`config.mk`:
```
export PLATFORM = asap7
export DESIGN_NAME = delay_timer_arbiter
export DESIGN_NICKNAME = d
export VERILOG_FILES = /design/src/rtl/delay_timer_arbiter.sv
export SDC_FILE = /design/constraint.sdc
export NUM_CORES = 1
export LEC_CHECK = 0
export ABC_CLOCK_PERIOD_IN_PS = 654
export BUFFER_PORTS_ARGS = -buffer_cell BUFx4_ASAP7_75t_R
export CAP_MARGIN = 20
export CORE_UTILIZATION = 57
export CORNER = BC
export DETAILED_ROUTE_END_ITERATION = 12
export PLACE_DENSITY = 0.84
export REMOVE_ABC_BUFFERS = 1
export SLEW_MARGIN = 25
export SYNTH_ARGS = -nofsm -noshare
export SYNTH_HDL_FRONTEND = slang
export SYNTH_SLANG_ARGS = --single-unit
```
`constraint.sdc`:
```
# times in ps, capacitances in fF
create_clock -name clk -period 654 [get_ports clk]
set_input_delay 98.1 -clock clk [delete_from_list [all_inputs] [get_ports clk]]
set_output_delay 98.1 -clock clk [all_outputs]
set_load 2 [all_outputs]
```
`src/rtl/delay_timer_arbiter.sv`:
```
`default_nettype none
// ============================================================================
// Module   : delay_timer_arbiter
// Brief    : Round-robin shared prescaled delay timer; one delay per grant,
//            finished by a one-cycle done pulse. Optional DELAY_TIMER_ABORT_EN
//            aborts a delay when the granted request drops while counting.
// Revision : 1.0 - initial release
// ============================================================================
module delay_timer_arbiter #(
    parameter int NREQ     = 4,
    parameter int CNT_W    = 8,
    parameter int PRESCALE = 1
) (
    input  logic                  clk,
    input  logic                  reset,
    input  logic [NREQ-1:0]       req,
    input  logic [NREQ*CNT_W-1:0] delay,
    output logic [NREQ-1:0]       grant,
    output logic [NREQ-1:0]       done,
    output logic                  busy,
    output logic                  tick
);

    localparam int IDX_W = $clog2(NREQ);
    localparam int PRE_W = (PRESCALE < 1) ? 1 : $clog2(PRESCALE + 1);
    localparam logic [PRE_W-1:0] PRE_MAX  = PRE_W'(PRESCALE);
    localparam logic [IDX_W-1:0] LAST_RST = IDX_W'(NREQ - 1);

    typedef enum logic [1:0] {
        IDLE  = 2'd0,
        COUNT = 2'd1,
        DONE  = 2'd2
    } state_t;

    state_t            state;
    state_t            state_next;
    logic [NREQ-1:0]   grant_next;
    logic [IDX_W-1:0]  last;
    logic [IDX_W-1:0]  last_next;
    logic [IDX_W-1:0]  pick_idx;
    logic              pick_valid;
    logic [CNT_W-1:0]  pick_delay;
    logic [CNT_W-1:0]  rem;
    logic [CNT_W-1:0]  rem_next;
    logic [PRE_W-1:0]  pre;
    logic [PRE_W-1:0]  pre_next;
    logic              abort;

    // Walk downward so the last hit is the index closest after 'last'.
    always_comb begin
        pick_valid = 1'b0;
        pick_idx   = '0;
        for (int i = NREQ; i >= 1; i--) begin
            if (req[(int'(last) + i) % NREQ]) begin
                pick_valid = 1'b1;
                pick_idx   = IDX_W'((int'(last) + i) % NREQ);
            end
        end
    end

    assign pick_delay = delay[int'(pick_idx)*CNT_W +: CNT_W];

    assign tick = (state == COUNT) && (pre == PRE_MAX);
    assign busy = (state != IDLE);
    assign done = (state == DONE) ? grant : '0;

`ifdef DELAY_TIMER_ABORT_EN
    assign abort = (state == COUNT) && ((req & grant) == '0);
`else
    assign abort = 1'b0;
`endif

    always_comb begin
        state_next = state;
        grant_next = grant;
        last_next  = last;
        rem_next   = rem;
        pre_next   = pre;
        case (state)
            IDLE: begin
                pre_next = '0;
                if (pick_valid) begin
                    grant_next           = '0;
                    grant_next[pick_idx] = 1'b1;
                    last_next            = pick_idx;
                    rem_next             = pick_delay;
                    state_next           = (pick_delay == '0) ? DONE : COUNT;
                end
            end
            COUNT: begin
                if (abort) begin
                    // last already holds the aborted client
                    state_next = IDLE;
                    grant_next = '0;
                    pre_next   = '0;
                end else if (tick) begin
                    pre_next = '0;
                    if (rem <= CNT_W'(1)) begin
                        state_next = DONE;
                    end else begin
                        rem_next = rem - CNT_W'(1);
                    end
                end else begin
                    pre_next = pre + PRE_W'(1);
                end
            end
            DONE: begin
                grant_next = '0;
                state_next = IDLE;
            end
            default: begin
                grant_next = '0;
                state_next = IDLE;
            end
        endcase
    end

    always_ff @(posedge clk) begin
        if (!reset) begin
            state <= IDLE;
            grant <= '0;
            last  <= LAST_RST;
            rem   <= '0;
            pre   <= '0;
        end else begin
            state <= state_next;
            grant <= grant_next;
            last  <= last_next;
            rem   <= rem_next;
            pre   <= pre_next;
        end
    end

endmodule
`default_nettype wire

```
==> results of run 1 <==
==> how the worst max path moves through the flow <==
stage,startpoint,to,slack [ps],cells past startpoint
4_1_cts,state[0]$_SDFFE_PN0P_,tick,344,4
3_5_place_dp,req[3],state[0]$_SDFFE_PN0P_,325,7
6_report,state[0]$_SDFFE_PN0P_,tick,343,4
3_3_place_gp,req[3],state[0]$_SDFFE_PN0P_,332,7
5_1_grt,state[0]$_SDFFE_PN0P_,tick,334,4
2_1_floorplan,req[3],state[0]$_SDFFE_PN0P_,364,6
==> power by group through the flow <==
| stage | Clock [mW] | Sequential (mW) | Combinational [mW] |
|---|---|---|---|
| 5_1_grt | 0.0215 | 0.0893 | 0.231 |
| 4_1_cts | 0.0206 | 0.0880 | 0.222 |
| 3_3_place_gp | 0 | 0.0890 | 0.218 |
| 6_report | 0.0205 | 0.0884 | 0.222 |
| 2_1_floorplan | 0 | 0.0868 | 0.189 |
| 3_5_place_dp | 0 | 0.0895 | 0.221 |
==> stage by stage <==
stage	utilization, %	cell area (µm²)	worst slack [ps]
CTS	73.9	26.3	344
global placement	73.1	26.0	332
global route	73.9	26.3	334
finish	73.9	26.3	343
detailed placement	73.1	26.0	325
floorplan	-	19.9	364
==> area by class of cell <==
type | instances | area, µm²
tap | 44 | 1.28
clock buffer | 4 | 0.292
sequential | 17 | 4.96
multi-input combinational | 133 | 14.5
fill | 183 | 9.29
inverter | 11 | 0.510
timing repair buffer | 47 | 4.80
==> per-layer routing <==
metal	up-vias	wire length, µm
M1	736	-
M2	938	155
M3	139	232
M4	21	60
M5	0	19
M6	0	0
M7	-	0
==> logic make-up (layout without fill, tap and decap cells) <==
| logic type | Yosys count | count (layout) |
|---|---|---|
| DFF | 17 | 17 |
| buffers and inverters | 22 | 62 |
| xor gates and xnor gates | 5 | 5 |
| and+or+nand+nor | 52 | 52 |
| AOI/OAI and AO/OA | 76 | 76 |
==> state kept, by name, summed over array words and instances (netlist names) <==
signal,cells
state,2
rem,8
pre,1
grant,4
last,2
==> synthesized netlist by cell type (all sizes together) <==
library cell  instances
AO221                17
NOR2                  6
AND2                 13
XNOR2                 4
OAI22                 2
AO32                  5
AND4                  2
AO22                  3
BUF                  11
NAND2                11
OR4                   1
INV                  11
AOI221                1
AO21                 12
OR5                   1
OR2                   2
AND3                 16
OA21                 21
OAI21                 2
OA22                  1
OA211                 7
XOR2                  1
DFFHQN               17
AO33                  1
AOI21                 4
==> critical path, cell delays in order, from the launching register on <==
cell	delay, ps
DFFHQNx1_ASAP7_75t_R	69
INVx1_ASAP7_75t_R	24
NAND2x1_ASAP7_75t_R	35
NOR2x1_ASAP7_75t_R	25
BUFx4_ASAP7_75t_R	27
==> metrics.txt, run 1 <==
# TYPE chip_impl_metric gauge
chip_impl_info{name="outcome",value="finished, final reports clean"} 1
chip_impl_metric{name="reg2reg_depth",unit=""} 7
chip_impl_metric{name="place_inst",unit=""} 252
chip_impl_metric{name="leakage_power_total",unit="nW"} 15.8
chip_impl_info{name="grt.busiest_layer",value="M2"} 1
chip_impl_metric{name="clk-insertion-delay-late",unit="ps"} 33
chip_impl_info{name="reg2reg_to",value="state[1]$_SDFFE_PN0P_"} 1
chip_impl_metric{name="netSwitchingFraction",unit="%"} 40.7
chip_impl_metric{name="row_count",unit=""} 22
chip_impl_metric{name="hold_ws",unit="ps"} 56.8
chip_impl_metric{name="finalNetCount",unit=""} 251
chip_impl_info{name="setup.worst_path.start_class",value="flip-flop"} 1
chip_impl_metric{name="die_w",unit="µm"} 8.06
chip_impl_metric{name="min_period_over_period",unit="%"} 47.6
chip_impl_info{name="layout.cells.most_common",value="BUFx4_ASAP7_75t_R"} 1
chip_impl_metric{name="overall_track_demand_over_capacity_in_global_routing",unit="%"} 8.84
chip_impl_metric{name="via_count",unit=""} 1834
chip_impl_info{name="critical_setup_path_kind",value="flip-flop to output pin"} 1
chip_impl_metric{name="synth_compound_gate_area_share",unit="%"} 42.9
chip_impl_metric{name="period_minus_slack",unit="ps"} 311
chip_impl_metric{name="cts.path.max_buffers",unit=""} 2
chip_impl_metric{name="grt_pass1_wl",unit="µm"} 762
chip_impl_metric{name="ff2ff_setup_slack",unit="ps"} 419
chip_impl_metric{name="post_drt_antenna_nets",unit=""} 0
chip_impl_info{name="r2r_start",value="last[0]$_SDFFE_PN1P_"} 1
chip_impl_metric{name="sequential_cell_fraction_of_total_power",unit="%"} 26.7
chip_impl_info{name="synth.area.top_cells",value="DFFHQNx1_ASAP7_75t_R, AO221x1_ASAP7_75t_R, OA21x2_ASAP7_75t_R"} 1
chip_impl_metric{name="critical_path.max_fanout",unit=""} 11
chip_impl_metric{name="synthSimpleGateAreaFrac",unit="%"} 22.5
chip_impl_metric{name="worst_ep_required_time",unit="ps"} 556
chip_impl_metric{name="clock-sinks",unit=""} 17
chip_impl_metric{name="post_drt_via_cell_ratio",unit=""} 7.16
chip_impl_metric{name="ys_seq_elements",unit=""} 17
chip_impl_metric{name="io_pins",unit=""} 48
chip_impl_metric{name="hpwlAfterDp",unit="µm"} 393
chip_impl_metric{name="finalNonFillerCells",unit=""} 256
chip_impl_metric{name="vdd_drop_max",unit="mV"} 3.56
chip_impl_metric{name="max_freq",unit="GHz"} 3.21
chip_impl_info{name="cts_tree",value="built"} 1
chip_impl_metric{name="whs_path_depth",unit=""} 2
chip_impl_metric{name="floorplan.core_area",unit="µm²"} 35.6
chip_impl_metric{name="num_antenna_cells",unit=""} 0
chip_impl_metric{name="numCtsBuffers",unit=""} 3
chip_impl_info{name="synth_comb_area_leader",value="compound AO/OA/AOI/OAI gates"} 1
chip_impl_metric{name="postCtsHoldBufs",unit=""} 0
chip_impl_metric{name="final-hold-violation-count",unit=""} 0
chip_impl_info{name="clk_root_buffer_cell",value="BUFx2_ASAP7_75t_R"} 1
chip_impl_metric{name="global_route.usage.m3",unit="%"} 17.3
chip_impl_metric{name="drc_errors",unit=""} 0
chip_impl_info{name="grt_setup_unrepaired",value="false"} 1
chip_impl_metric{name="globalplace.congestion",unit=""} 0.497
chip_impl_info{name="whs_endpoint",value="last[0]$_SDFFE_PN1P_"} 1
chip_impl_metric{name="syn_avg_cell_area",unit="µm²"} 0.122
chip_impl_metric{name="routedWlPerCell",unit="µm"} 1.83
chip_impl_metric{name="grtUsagem2",unit="%"} 18.5
chip_impl_metric{name="mappedNetlistArea",unit="µm²"} 20.9
chip_impl_metric{name="cts_setup_buffers",unit=""} 0
chip_impl_metric{name="slew_viol_final",unit=""} 0
chip_impl_metric{name="postRouteWirelength",unit="µm"} 468
chip_impl_metric{name="synthToLayoutAreaGrowth",unit="%"} 25.9
chip_impl_metric{name="setup-tns-final",unit="ps"} 0
chip_impl_metric{name="synth_fa_ha_area_share",unit="%"} 0
chip_impl_metric{name="cts.htree.levels",unit=""} 1
chip_impl_metric{name="power_frac_clock",unit="%"} 6.2
chip_impl_metric{name="groute.layer.m4.usage",unit="%"} 3.78
chip_impl_metric{name="dr.pass1.iters",unit=""} 4
chip_impl_metric{name="comb_power_share",unit="%"} 67.1
chip_impl_metric{name="grt_pass1_vias",unit=""} 1720
chip_impl_metric{name="yosys_warnings",unit=""} 1
chip_impl_metric{name="post_synth_xor_area_fraction",unit="%"} 3.84
chip_impl_info{name="holdCritPathClass",value="flip-flop to flip-flop"} 1
chip_impl_metric{name="io_buffers",unit=""} 47
chip_impl_metric{name="drt_iter0_drc",unit=""} 107
chip_impl_metric{name="die_area",unit="µm²"} 64.9
chip_impl_metric{name="drv_cap",unit=""} 0
chip_impl_metric{name="cts_repair_resize_count",unit=""} 0
chip_impl_metric{name="timing.final.setup_violations",unit=""} 0
chip_impl_info{name="min_from",value="last[0]$_SDFFE_PN1P_"} 1
chip_impl_metric{name="synth_cell_type_count",unit=""} 30
chip_impl_metric{name="synth-seq-area-share",unit="%"} 23.7
chip_impl_metric{name="grt.overflow.total",unit=""} 0
chip_impl_info{name="layout_common_cells",value="BUFx4_ASAP7_75t_R, OA21x2_ASAP7_75t_R, AO221x1_ASAP7_75t_R, DFFHQNx1_ASAP7_75t_R, AND3x1_ASAP7_75t_R"} 1
chip_impl_metric{name="finalPower",unit="mW"} 0.331
chip_impl_metric{name="worst_pin_slew",unit="ps"} 90.3
chip_impl_metric{name="yosysTopAreaCellShare",unit="%"} 23.7
chip_impl_info{name="synth_top_cell_by_area",value="DFFHQNx1_ASAP7_75t_R"} 1
chip_impl_metric{name="slew_headroom",unit="%"} 71.8
chip_impl_metric{name="maximum_number_of_pins_on_one_net_before_global_route_repair",unit=""} 20
chip_impl_metric{name="pwr_density_cell",unit="nW/µm²"} 12600
chip_impl_metric{name="p_int",unit="mW"} 0.196
chip_impl_metric{name="layout-drive-gt1-share",unit="%"} 48.6
chip_impl_metric{name="worst_clock_skew",unit="ps"} 2.76
chip_impl_metric{name="vert_die_dim",unit="µm"} 8.06
chip_impl_metric{name="power_switching",unit="mW"} 0.135
chip_impl_info{name="worst_setup_path_end_kind",value="output pin"} 1
chip_impl_metric{name="initial_util",unit="%"} 58.7
chip_impl_metric{name="worst_setup_hold_path_clk_slew",unit="ps"} 22
chip_impl_metric{name="synthesis.instances",unit=""} 172
chip_impl_metric{name="arrival",unit="ps"} 213
Power figures use the tool's default switching activity.
==> inputs of run 2 (changes only) <==
ABC_CLOCK_PERIOD_IN_PS = 314   (was 654)
CORE_UTILIZATION = 53   (was 57)
PLACE_DENSITY = 0.79   (was 0.84)
clock period = 314 ps   (was 654 ps; I/O delays follow)
==> run 2 against run 1 <==
Net effect: flip-flop and latch count is the same; critical path depth grew 3; highest routed layer unchanged; cell count grew 0.78%; wire length shrank 2.6%.
==> metrics.txt, run 2 (same netlist as run 1, synthesis figures left out) <==
# TYPE chip_impl_metric gauge
chip_impl_info{name="critical_setup_path_kind",value="flip-flop to flip-flop"} 1
chip_impl_metric{name="die_area",unit="µm²"} 68.6
chip_impl_metric{name="drt_iter0_drc",unit=""} 30
chip_impl_metric{name="cts_repair_resize_count",unit=""} 0
chip_impl_info{name="crit_path_top_delay_cell",value="DFFHQNx1_ASAP7_75t_R"} 1
chip_impl_info{name="reg_top3",value="rem x8, grant x4"} 1
chip_impl_metric{name="setup-tns-final",unit="ps"} 0
chip_impl_metric{name="flip_flop_count_of_the_largest_register_after_layout",unit=""} 8
chip_impl_metric{name="initial_util",unit="%"} 56.7
chip_impl_metric{name="worst_pin_slew",unit="ps"} 79.5
chip_impl_metric{name="grt_pass1_wl",unit="µm"} 758
chip_impl_metric{name="max_freq",unit="GHz"} 4.32
chip_impl_info{name="layout_common_cells",value="BUFx4_ASAP7_75t_R, OA21x2_ASAP7_75t_R, AO221x1_ASAP7_75t_R, DFFHQNx1_ASAP7_75t_R, AND3x1_ASAP7_75t_R"} 1
chip_impl_metric{name="finalInstanceArea",unit="µm²"} 26.5
chip_impl_metric{name="whs_path_depth",unit=""} 2
chip_impl_metric{name="worst_clock_skew",unit="ps"} 2.02
chip_impl_metric{name="layout-drive-gt1-share",unit="%"} 49.1
chip_impl_metric{name="grt_pass1_vias",unit=""} 1734
chip_impl_metric{name="min_period_over_period",unit="%"} 73.7
chip_impl_info{name="layout.cells.most_common",value="BUFx4_ASAP7_75t_R"} 1
chip_impl_info{name="outcome",value="finished, final reports clean"} 1
chip_impl_metric{name="post_drt_antenna_nets",unit=""} 0
chip_impl_info{name="cp_cell_instances",value="NAND2x1 > OA211x2 > OAI22x1 > AO221x1 > AO22x1 > OR5x1 > AO21x2"} 1
chip_impl_metric{name="overall_track_demand_over_capacity_in_global_routing",unit="%"} 8.45
chip_impl_metric{name="cts.path.max_buffers",unit=""} 2
chip_impl_metric{name="post_drt_via_cell_ratio",unit=""} 7.08
chip_impl_info{name="register_bank_with_the_most_flops",value="rem"} 1
chip_impl_metric{name="critical_path_buf_inv_count",unit=""} 0
chip_impl_metric{name="floorplan.core_area",unit="µm²"} 36.9
chip_impl_metric{name="final-hold-violation-count",unit=""} 0
chip_impl_metric{name="final_core_utilization",unit="%"} 71.8
chip_impl_metric{name="worstSetupPathDepth",unit=""} 7
chip_impl_metric{name="slew_headroom",unit="%"} 75.2
chip_impl_info{name="clk_root_buffer_cell",value="BUFx2_ASAP7_75t_R"} 1
chip_impl_metric{name="numCtsBuffers",unit=""} 3
chip_impl_metric{name="finalWorstSetupSlack",unit="ps"} 82.4
chip_impl_metric{name="pwr_density_cell",unit="nW/µm²"} 26000
chip_impl_metric{name="critical_path.max_fanout",unit=""} 19
chip_impl_metric{name="pre_cts_slack",unit="ps"} 62.1
chip_impl_info{name="setup.worst_path.start_class",value="flip-flop"} 1
chip_impl_metric{name="place_area",unit="µm²"} 26.2
chip_impl_metric{name="finalNetCount",unit=""} 253
chip_impl_metric{name="clock-sinks",unit=""} 17
chip_impl_info{name="grt_setup_unrepaired",value="false"} 1
chip_impl_metric{name="arrival",unit="ps"} 265
chip_impl_metric{name="die_w",unit="µm"} 8.28
chip_impl_metric{name="num_antenna_cells",unit=""} 0
chip_impl_metric{name="critPathMaxStageDelay",unit="ps"} 49
chip_impl_metric{name="timing.final.setup_violations",unit=""} 0
chip_impl_metric{name="io_buffers",unit=""} 47
chip_impl_metric{name="drc_errors",unit=""} 0
chip_impl_metric{name="io_pins",unit=""} 48
chip_impl_metric{name="row_count",unit=""} 22
chip_impl_info{name="cts_tree",value="built"} 1
chip_impl_metric{name="synthToLayoutAreaGrowth",unit="%"} 26.7
chip_impl_metric{name="grt.overflow.total",unit=""} 0
chip_impl_metric{name="worst_ep_required_time",unit="ps"} 347
chip_impl_info{name="worst_setup_path_end_kind",value="flip-flop"} 1
chip_impl_metric{name="leakage_power_total",unit="nW"} 16.0
chip_impl_metric{name="clk-insertion-delay-late",unit="ps"} 33
chip_impl_metric{name="routedWlPerCell",unit="µm"} 1.77
chip_impl_metric{name="dr.pass1.iters",unit=""} 4
chip_impl_metric{name="cts_setup_buffers",unit=""} 0
chip_impl_metric{name="drv_cap",unit=""} 0
chip_impl_metric{name="postRouteWirelength",unit="µm"} 456
chip_impl_metric{name="maximum_number_of_pins_on_one_net_before_global_route_repair",unit=""} 20
chip_impl_metric{name="globalplace.congestion",unit=""} 0.512
chip_impl_metric{name="hpwlAfterDp",unit="µm"} 376
chip_impl_info{name="worst_path_dominant_cell_family",value="compound AO/OA/AOI/OAI gates"} 1
chip_impl_metric{name="period_minus_slack",unit="ps"} 232
chip_impl_metric{name="finalPower",unit="mW"} 0.690
chip_impl_metric{name="vdd_drop_max",unit="mV"} 6.92
chip_impl_metric{name="cts.htree.levels",unit=""} 1
chip_impl_metric{name="reg2reg_depth",unit=""} 7
chip_impl_metric{name="slew_viol_final",unit=""} 0
chip_impl_metric{name="worst_setup_hold_path_clk_slew",unit="ps"} 22
chip_impl_metric{name="postCtsHoldBufs",unit=""} 0
chip_impl_info{name="holdCritPathClass",value="primary input to flip-flop"} 1
chip_impl_metric{name="via_count",unit=""} 1826
chip_impl_metric{name="vert_die_dim",unit="µm"} 8.28
-- run 2: area by class of cell --
class	count	area, µm²
Timing Repair Buffer	49	4.97
Sequential cell	17	4.96
Inverter	11	0.510
Fill cell	182	10.4
Multi-Input combinational cell	133	14.5
Clock buffer	4	0.292
Tap cell	44	1.28
-- run 2: power by group --
group / switching, mW / internal (mW)
clock: 0.0258 / 0.0170
combinational: 0.216 / 0.257
sequential: 0.0365 / 0.138
-- run 2: path summary, 6_finish.rpt --
kind | start | end | slack (ps)
worst max-delay path | last[0]$_SDFFE_PN1P_ | state[0]$_SDFFE_PN0P_ | 82
worst min-delay path | reset | last[0]$_SDFFE_PN1P_ | 32
worst max register to register | last[0]$_SDFFE_PN1P_ | state[0]$_SDFFE_PN0P_ | 82
worst min register to register | state[0]$_SDFFE_PN0P_ | state[1]$_SDFFE_PN0P_ | 55
-- run 2: worst reg2reg max path: cells and delay by family, from the launching register on --
kind | cells | stage delay [ps]
DFF | 1 | 49
AOI/OAI and AO/OA | 5 | 129
and+or+nand+nor | 2 | 54
-- run 2: per-layer routing --
metal  vias up  wire (µm)  global-route usage [%]  share of wire (%)
M4          19         71                    4.63                 16
M3         136        209                    15.6                 46
M6           0          0                       0                  0
M2         931        157                    18.2                 34
M1         740          -                       -                  -
M7           -          0                       0                  0
M5           0         17                    3.07                3.7
-- run 2: per-stage QoR --
step                hold slack (ps)  instances
floorplan                      42.8        161
global placement               53.1        254
detailed placement             53.8        254
CTS                            31.9        258
global route                   32.8        258
finish                         31.8        258
==> inputs of run 3 (changes only) <==
ABC_AREA = 1   (was unset)
ABC_CLOCK_PERIOD_IN_PS = 210   (was 314)
CORE_UTILIZATION = 51   (was 53)
PLACE_DENSITY = 0.76   (was 0.79)
clock period = 210 ps   (was 314 ps; I/O delays follow)
==> run 3 against run 2 <==
Net effect: the run now ends with setup timing unresolved; clock skew is 0.94 ps higher; final area up 47%; flip-flop and latch count did not move; via count rose by 30%; cell count rose by 58%; setup slack worse by 130 ps; largest cell class unchanged; highest routed layer unchanged.
==> metrics.txt, run 3 <==
# TYPE chip_impl_metric gauge
chip_impl_metric{name="routed-wl-m3",unit="µm"} 268
chip_impl_metric{name="grt_pass1_wl",unit="µm"} 956
chip_impl_info{name="layout.cells.most_common",value="INVx1_ASAP7_75t_R"} 1
chip_impl_metric{name="io_buffers",unit=""} 47
chip_impl_metric{name="clock-sinks",unit=""} 17
chip_impl_info{name="layout_common_cells",value="INVx1_ASAP7_75t_R, BUFx4_ASAP7_75t_R, AOI21x1_ASAP7_75t_R"} 1
chip_impl_metric{name="dr.pass1.iters",unit=""} 3
chip_impl_metric{name="arrival",unit="ps"} 281
chip_impl_metric{name="worst_clock_skew",unit="ps"} 2.95
chip_impl_metric{name="io_pins",unit=""} 48
chip_impl_metric{name="finalWorstSetupSlack",unit="ps"} -47.8
chip_impl_metric{name="yosys_warnings",unit=""} 1
chip_impl_metric{name="num_antenna_cells",unit=""} 0
chip_impl_metric{name="worst_setup_hold_path_clk_slew",unit="ps"} 23
chip_impl_metric{name="area.sequential",unit="µm²"} 4.96
chip_impl_metric{name="async_reset_ff_share",unit="%"} 0
chip_impl_metric{name="globalplace.congestion",unit=""} 0.566
chip_impl_metric{name="worst_ep_required_time",unit="ps"} 233
chip_impl_metric{name="critPathMaxStageDelay",unit="ps"} 44
chip_impl_metric{name="drc_errors",unit=""} 0
chip_impl_metric{name="max_freq",unit="GHz"} 3.88
chip_impl_metric{name="finalNetCount",unit=""} 392
chip_impl_metric{name="fillerInstances",unit=""} 307
chip_impl_metric{name="via_count",unit=""} 2379
chip_impl_metric{name="overall_track_demand_over_capacity_in_global_routing",unit="%"} 8.00
chip_impl_info{name="synth.area.top_cells",value="DFFHQNx1_ASAP7_75t_R, AOI21x1_ASAP7_75t_R, OAI21x1_ASAP7_75t_R"} 1
chip_impl_metric{name="dr_wl_m4",unit="µm"} 63
chip_impl_metric{name="syn_avg_cell_area",unit="µm²"} 0.107
chip_impl_metric{name="routedWlPerCell",unit="µm"} 1.36
chip_impl_metric{name="finalNonFillerCells",unit=""} 407
chip_impl_metric{name="numCtsBuffers",unit=""} 3
chip_impl_info{name="worst_setup_path_end_kind",value="flip-flop"} 1
chip_impl_metric{name="worst_pin_slew",unit="ps"} 67.5
chip_impl_metric{name="mappedNetlistArea",unit="µm²"} 28.9
chip_impl_info{name="grt_setup_unrepaired",value="true"} 1
chip_impl_metric{name="vert_die_dim",unit="µm"} 9.52
chip_impl_metric{name="grt.overflow.total",unit=""} 0
chip_impl_metric{name="final-hold-violation-count",unit=""} 0
chip_impl_metric{name="synthesis.instances",unit=""} 269
chip_impl_metric{name="drv_cap",unit=""} 0
chip_impl_metric{name="synth_cell_type_count",unit=""} 27
chip_impl_metric{name="hpwlAfterDp",unit="µm"} 473
chip_impl_metric{name="cts.path.max_buffers",unit=""} 2
chip_impl_info{name="register_bank_with_the_most_flops",value="rem"} 1
chip_impl_info{name="timing.critical_path.mode_cell",value="AOI21x1_ASAP7_75t_R"} 1
chip_impl_info{name="yosys.cell_count.top_type",value="INVx1_ASAP7_75t_R"} 1
chip_impl_metric{name="row_count",unit=""} 27
chip_impl_metric{name="initial_util",unit="%"} 53.1
chip_impl_metric{name="grt_pass1_vias",unit=""} 2277
chip_impl_info{name="critical_setup_path_kind",value="flip-flop to flip-flop"} 1
chip_impl_metric{name="postRouteWirelength",unit="µm"} 554
chip_impl_info{name="synthFlopType",value="DFFHQNx1_ASAP7_75t_R"} 1
chip_impl_metric{name="yosysTopAreaCellShare",unit="%"} 17.2
chip_impl_info{name="violations",value="setup timing"} 1
chip_impl_metric{name="timing.final.setup_violations",unit=""} 16
chip_impl_metric{name="slew_viol_final",unit=""} 0
chip_impl_info{name="setup.worst_path.start_class",value="flip-flop"} 1
chip_impl_metric{name="critical_path.max_fanout",unit=""} 5
chip_impl_metric{name="floorplan.core_area",unit="µm²"} 54.3
chip_impl_metric{name="synth-seq-area-share",unit="%"} 17.2
chip_impl_metric{name="detail_route.wirelength.m2",unit="µm"} 206
chip_impl_metric{name="maximum_number_of_pins_on_one_net_before_global_route_repair",unit=""} 12
chip_impl_metric{name="die_area",unit="µm²"} 90.6
chip_impl_metric{name="die_w",unit="µm"} 9.52
chip_impl_metric{name="synthToLayoutAreaGrowth",unit="%"} 35.4
chip_impl_metric{name="slew_headroom",unit="%"} 78.9
chip_impl_metric{name="area_of_combinational_cells_with_multiple_inputs",unit="µm²"} 19.9
chip_impl_metric{name="flip_flop_count_of_the_largest_register_after_layout",unit=""} 8
chip_impl_metric{name="min_period_over_period",unit="%"} 123
chip_impl_metric{name="period_minus_slack",unit="ps"} 258
chip_impl_info{name="clk_root_buffer_cell",value="BUFx2_ASAP7_75t_R"} 1
chip_impl_metric{name="post_drt_antenna_nets",unit=""} 0
chip_impl_metric{name="post_drt_via_cell_ratio",unit=""} 5.85
chip_impl_metric{name="place_inst",unit=""} 397
chip_impl_info{name="outcome",value="finished, violations left"} 1
chip_impl_metric{name="clk-insertion-delay-late",unit="ps"} 33
chip_impl_info{name="synth.top_cells.by_count",value="INVx1_ASAP7_75t_R, AOI21x1_ASAP7_75t_R, NAND2x1_ASAP7_75t_R, OAI21x1_ASAP7_75t_R, NOR2x1_ASAP7_75t_R"} 1
chip_impl_info{name="cts_tree",value="built"} 1
chip_impl_info{name="crit_path_top_delay_cell",value="DFFHQNx1_ASAP7_75t_R"} 1
chip_impl_metric{name="drt_iter0_drc",unit=""} 46
chip_impl_metric{name="cts.htree.levels",unit=""} 1
chip_impl_info{name="holdCritPathClass",value="primary input to flip-flop"} 1
chip_impl_info{name="synth_top_cell_by_area",value="DFFHQNx1_ASAP7_75t_R"} 1
chip_impl_info{name="reg_top3",value="rem x8, grant x4"} 1
chip_impl_info{name="cp_cell_instances",value="BUFx3 > NAND2x1 > AOI21x1 > NOR2x1 > INVx1 > AOI21x1 > NAND2x2 > BUFx4f > AOI21x1 > OAI21x1 > NAND2x1 > NOR2x1 > NAND2x1 > OAI21x1 > AOI21x1"} 1
chip_impl_metric{name="postCtsHoldBufs",unit=""} 0
chip_impl_metric{name="layout-drive-gt1-share",unit="%"} 39.1
chip_impl_metric{name="ys_seq_elements",unit=""} 17
## run 3: path summary, 6_finish.rpt
check             slack (ps)                     to             startpoint  cells past startpoint
setup / recovery         -48  state[0]$_SDFFE_PN0P_   last[0]$_SDFFE_PN1P_                     15
hold / removal            15  state[1]$_SDFFE_PN0P_                  reset                      3
setup reg to reg         -48  state[0]$_SDFFE_PN0P_   last[0]$_SDFFE_PN1P_                     15
hold reg to reg           46  state[1]$_SDFFE_PN0P_  state[0]$_SDFFE_PN0P_                      1
## run 3: critical path, delay by kind of cell (launching register included)
| family | cells | cell delay, ps |
|---|---|---|
| simple gates | 6 | 80 |
| flops | 1 | 44 |
| buf+inv | 3 | 51 |
| compound gates | 6 | 69 |
## run 3: cell type report
type / instances / area share (%)
multi-input combinational: 181 / 50.9
timing repair buffer: 91 / 24.3
sequential: 17 / 12.7
inverter: 60 / 6.94
tap: 54 / 4.03
clock buffer: 4 / 1.16
## run 3: per-stage QoR
| stage | setup slack (ps) | instance area [µm²] | TNS (ps) | hold WS (ps) | util [%] |
|---|---|---|---|---|---|
| 3_5_place_dp | -56.0 | 37.5 | -584 | 45.4 | 69.1 |
| 4_1_cts | -47.4 | 39.1 | -520 | 14.8 | 71.9 |
| 6_report | -47.8 | 39.1 | -528 | 15.5 | 71.9 |
| 3_3_place_gp | -54.4 | 37.5 | -561 | 45.0 | 69.1 |
| 2_1_floorplan | -136 | 27.2 | -1696 | 30.3 | - |
| 5_1_grt | -59.0 | 39.1 | -688 | 15.4 | 71.9 |
## run 3: what timing repair did
item | 4_1_cts | 5_1_grt
pin swaps | 13 | 1
gates resized for setup | 18 | 0
setup buffers | 3 | 0
cloned | 3 | 0
endpoints found under the setup margin | 16 | 16
## run 3: kinds of logic after synthesis
group,after synthesis,synth area share [%]
compound gates,94,37.8
xor+xnor,6,3.44
buf+inv,71,15.1
flops,17,17.2
simple gates,81,26.4
## run 3: metal layers
layer | track usage (%) | vias up | part of all wire [%]
M1 | - | 1028 | -
M2 | 17.3 | 1206 | 37
M3 | 16.6 | 129 | 48
M4 | 3.67 | 16 | 11
M5 | 1.06 | 0 | 2.9
M6 | 0 | 0 | 0
M7 | 0 | - | 0
Power of run 3 is not shown: default switching activity piles up to over one toggle a cycle in this logic, so the estimate is an artifact.
